## src/rtl/sequential_multiplier.sv

```systemverilog
// Unsigned shift-and-add multiplier: one WIDTH x WIDTH product over WIDTH cycles.
// A start rising edge in IDLE launches an operation; result/done hold until the next one.
module sequential_multiplier #(
    parameter int unsigned WIDTH = 4
) (
    input  logic                 clk,
    input  logic                 rst,
    input  logic                 start,
    input  logic [WIDTH-1:0]     A_in,
    input  logic [WIDTH-1:0]     B_in,
    output logic [2*WIDTH-1:0]   result,
    output logic                 done
);

    localparam int unsigned PW = 2 * WIDTH;
    localparam int unsigned CW = (WIDTH > 1) ? $clog2(WIDTH) : 1;

    typedef enum logic {IDLE = 1'b0, BUSY = 1'b1} state_t;

    state_t          state;
    state_t          state_next;
    logic            start_q;
    logic [PW-1:0]   mcand;
    logic [WIDTH-1:0] mplier;
    logic [PW-1:0]   acc;
    logic [CW-1:0]   cnt;

    logic            accept_c;
    logic            last_c;
    logic [PW-1:0]   acc_sum_c;

    // State register
    always_ff @(posedge clk or negedge rst) begin
        if (!rst) state <= IDLE;
        else      state <= state_next;
    end

    // Next-state logic
    always_comb begin
        state_next = state;
        case (state)
            IDLE:    if (accept_c) state_next = BUSY;
            BUSY:    if (last_c)   state_next = IDLE;
            default: state_next = IDLE;
        endcase
    end

    // Control decode and single shared adder
    always_comb begin
        accept_c  = 1'b0;
        last_c    = 1'b0;
        acc_sum_c = acc + (mplier[0] ? mcand : '0);
        case (state)
            IDLE:    accept_c = start & ~start_q;
            BUSY:    last_c   = (cnt == CW'(WIDTH - 1));
            default: ;
        endcase
    end

    // Datapath and registered outputs
    always_ff @(posedge clk or negedge rst) begin
        if (!rst) begin
            start_q <= 1'b0;
            mcand   <= '0;
            mplier  <= '0;
            acc     <= '0;
            cnt     <= '0;
            result  <= '0;
            done    <= 1'b0;
        end else begin
            start_q <= start;
            if (accept_c) begin
                mcand  <= PW'(A_in);
                mplier <= B_in;
                acc    <= '0;
                cnt    <= '0;
                done   <= 1'b0;
            end else if (state == BUSY) begin
                acc    <= acc_sum_c;
                mcand  <= mcand << 1;
                mplier <= mplier >> 1;
                cnt    <= cnt + CW'(1);
                if (last_c) begin
                    result <= acc_sum_c;
                    done   <= 1'b1;
                end
            end
        end
    end

endmodule

```

## config.mk

```make
export PLATFORM = asap7
export DESIGN_NAME = sequential_multiplier
export DESIGN_NICKNAME = d
export VERILOG_FILES = /design/src/rtl/sequential_multiplier.sv
export SDC_FILE = /design/constraint.sdc
export NUM_CORES = 1
export LEC_CHECK = 0
export BUFFER_PORTS_ARGS = -buffer_cell BUFx2_ASAP7_75t_R
export CORE_UTILIZATION = 54
export CORNER = WC
export DETAILED_ROUTE_END_ITERATION = 6
export PLACE_DENSITY = 0.79
export RECOVER_POWER = 100
export SLEW_MARGIN = 20
export SYNTH_ARGS = -nofsm -noshare
export SYNTH_HDL_FRONTEND = slang
export SYNTH_SLANG_ARGS = --single-unit
```

## constraint.sdc

```tcl
# times in ps, capacitances in fF
create_clock -name clk -period 560 [get_ports clk]
set_clock_uncertainty 5 [all_clocks]
set_input_delay 84 -clock clk [delete_from_list [all_inputs] [get_ports clk]]
set_output_delay 84 -clock clk [all_outputs]
set_load 5 [all_outputs]
```

Word level (Yosys, flattened, before mapping). Index checks and enable logic that the tools add are counted.

Flip-flop bits (word level): 33. Input port bits: 11. Output and inout bits: 9. Logic and storage cells: 36.

Add/subtract/negate cells: 2. Equal/unequal tests: 1. Mux-type cells: 17. Bitwise logic cells: 4. Reduce and logical (&&, ||, !) cells: 4.

Operators by type and width (number): $mux 8 (5); $add 8x8->8 (1); $mux 4 (2); $mux 1 (7); $mux 2 (2); $reduce_bool 2->1 (2); $not 1->1 (3); $reduce_and 3->1 (1); $add 2x1->2 const B (1); $eq 2x2->1 const B (1); $pmux 1 s2 (1); $reduce_and 2->1 (1); $and 1x1->1 (1).

Longest topological paths before layout.
Depth after elaboration: 5. Depth in mapped cells: 11. Gate-level depth less buffers: 9.

Worst setup path after synthesis. No wires, ideal clock.

Path kind: flip-flop to flip-flop. Start: register mplier[0]. End: register acc[6]. Library setup time: 35.5 ps. Arrival: 507.0 ps. Data required time: 519.5 ps. Setup slack: 12.5 ps. Cell stages (with the launch flop): 12. Path buffers: 2. Clock period less this slack: 547.5 ps. Path through: DFFASRHQNx1 BUFx4f BUFx4f OR2x2 FAx1 INVx1 OR2x2 MAJx2 OA21x2 OA22x2 XNOR2x1 AO22x1.

Word-level cells in the longest chain between the ends: 4.

Ends and longest elaborated chain: start: declaration (RTL line 24) `logic [WIDTH-1:0] mplier;`; start signal: assignment (RTL line 74) `mplier <= B_in;`; start signal: assignment (RTL line 81) `mplier <= mplier >> 1;`; $mux 8 (RTL line 52) `acc_sum_c = acc + (mplier[0] ? mcand : '0);`; $add 8x8->8 (RTL line 52); $mux 8 (RTL line 78) `end else if (state == BUSY) begin`; $mux 8 (RTL line 72) `if (accept_c) begin`; end signal: assignment (RTL line 79) `acc <= acc_sum_c;`; end: declaration (RTL line 25) `logic [PW-1:0] acc;`.

No other way between the ends. The select of a mux whose other input is x is not followed. A chain may end at the register's enable or synchronous reset.

Worst setup path after layout. Ends and elaborated chain as after synthesis.

==> metrics <==
Synth area leader DFFASRHQNx1; gr ovfl total 0; Async SR Flop Fraction 100%; number of clock sinks 33; RSZ-0062 raised after global routing false; Worst Path Max Fanout 5; critical path arrival 579 ps; highest clock rate 1880 MHz; P&R area growth vs syn 14.3%; Startpoint Class flip-flop; warnings from Yosys 1; share of layout cells above drive strength 1 34.7%; Worst Path Class, Setup flip-flop to flip-flop; first-pass GRT wire length 786 um; Pint 195 uW; area of the multi-input gates 14.3 um^2; hold depth 2; clock-pin transition on the worst setup and hold timing paths 48 ps; required time worst endpoint 608 ps; Synth Register Bits 33; Vias per Instance 6.32; clk buf depth 2; syn_area_per_cell 0.149 um^2; switching power 139 uW; maximum capacitance violations 0; FF+latch area 12.5 um^2; wire length per cell 1.54 um; r2r setup slk 29 ps; Core Region 51.2 um^2; Resized cells post-CTS 0; RePlAce Congestion 0.534; nets@finish 262; Worst Reg-to-Reg Cells 9; main flop type after synthesis DFFASRHQNx1; status completed; Iter 0 DRT Violations 28; Final Non-Filler Cells 303; Relative slew margins 31.2%; Crit. End Element flip-flop; switching share of power 41.5%; TritonRoute pass-1 iters 2; Min Hold Slack 22.3 ps; FP Rows 26; leakage dissipation 296 nW; maximum VDD drop 1.89 mV; Final setup viols 0; Worst Tran Pin Value 220 ps; CTS Hold Bufs 1; CTS tree built; Synth area leaders DFFASRHQNx1 43%, XNOR2x2 4.9%, AO21x1 3.9%, AOI21x1 3.6%, INVx1 3.6%; CTS Buf Count 5; Die H 9.36 um; GRT Util Overall 7.06%; Mapped Area 29.3 um^2; top-count cell post-synth DFFASRHQNx1; clock share of power 9.6%; Comb power frac 55.2%; # IOs 20; Fillers 268; Post-DP HPWL 347 um; Cells after DPL 294; distinct cell type count after synthesis 34; Tcrit/Tclk final 94.8%; Yosys top cell area share 42.8%; min Tclk post-route 531 ps; Detail Route Antenna Nets 0; drt drc 0; sequential area share after synthesis 42.8%; cell count after synthesis 197; clock latency on the worst-skew pair 78 ps; final hold violations 0; CTS Root Cell BUFx2; Die X 9.36 um; DR vias 1,916; Hold Path Class input pin to flip-flop; vias in the first global route 1,754; sequential share of power 35.1%; Die ar. 87.6 um^2; Final Max Slew Viols 0; top cells by count, synth 33 x DFFASRHQNx1, 24 x INVx1, 13 x AO21x1; aggregate negative setup slack 0 ps; largest net degree at the start of global routing 34; total wire length 468 um; initial core utilization 57.2%; Post-CTS Setup Bufs 0; ant diodes 0; I/O Buffers 19; power density over cell area 10,000 mW/mm^2; H-Tree Depth 2
-- cell type report --
class / instances / share of cell area (%)
clock inverter: 1 / 0.218
sequential: 33 / 37.4
tap: 52 / 4.53
tie: 33 / 4.32
inverter: 24 / 3.14
multi-input combinational: 126 / 42.7
clock buffer: 7 / 1.83
timing repair buffer: 27 / 5.88
-- metrics by stage --
step	instance area, um^2	worst slack, ps	total power, mW	utilization, %
after global placement	32.7	38.0	0.302	63.9
after floorplan	30.7	12.5	0.286	-
after global routing	33.4	6.84	0.347	65.4
after detailed placement	32.7	32.9	0.304	63.9
final	33.4	29.2	0.335	65.4
after CTS	33.5	27.3	0.335	65.4
-- flip-flops by register name, summed over array words and instances (netlist names) --
name     flops
acc          8
start_q      1
done         1
mplier       4
result       8
mcand        8
cnt          2
state        1
-- worst paths after layout --
| path | startpoint | to |
|---|---|---|
| setup reg to reg | mplier[0] | acc[6] |
| hold reg to reg | mplier[2] | mplier[1] |
| min in group asynchronous | rst | result[6] |
| setup / recovery | mplier[0] | acc[6] |
| hold / removal | A_in[0] | mcand[0] |
| max in group asynchronous | rst | acc[5] |
-- cells in the final DEF (no fill, tap or decap), drive strengths merged, types with 6 or more instances in the layout --
| master | instances |
|---|---|
| AND2 | 8 |
| AO21 | 15 |
| AOI21 | 9 |
| BUF | 34 |
| DFFASRHQN | 33 |
| INV | 25 |
| NAND2 | 9 |
| NOR2 | 10 |
| OA21 | 7 |
| OA211 | 6 |
| OAI22 | 7 |
| OR2 | 9 |
| TIEHI | 33 |
| XNOR2 | 13 |
-- logic make-up after synthesis --
family | count (synthesis) | synth area share, %
XOR/XNOR | 14 | 7.87
AO/OA/AOI/OAI | 57 | 22.5
flip-flops | 33 | 42.8
AND/OR/NAND/NOR | 50 | 16.0
other | 1 | 0.149
buffers and inverters | 37 | 8.27
adder cells (fa/ha/maj) | 5 | 2.49
-- metal layers --
metal  routed length, um  part of all wire [%]  vias to the layer above  track usage, %
M7                     0                     0                        -               0
M6                     0                     0                        0               0
M5                    16                   3.4                        0            2.64
M4                    45                   9.6                       15            2.72
M3                   239                    51                       87            14.2
M2                   167                    36                     1096            15.0
M1                     -                     -                      718               -
-- power groups by stage --
| stage | Sequential (mW) | Combinational [mW] | Clock (mW) |
|---|---|---|---|
| 4_1_cts | 0.117 | 0.186 | 0.0323 |
| 3_3_place_gp | 0.118 | 0.184 | 0 |
| 2_1_floorplan | 0.107 | 0.179 | 0 |
| 5_1_grt | 0.120 | 0.193 | 0.0343 |
| 6_report | 0.117 | 0.185 | 0.0323 |
| 3_5_place_dp | 0.119 | 0.185 | 0 |
-- critical path, stage by stage (launching register included) --
cell and delay (ps):
DFFASRHQNx1 122, OR3x1 71, FAx1 42, INVx1 38
OR2x2 44, MAJx2 41, OA21x2 40, OA22x2 43
XNOR2x1 23, AO22x1 35
Note: power is estimated with default switching activity, not from simulation.
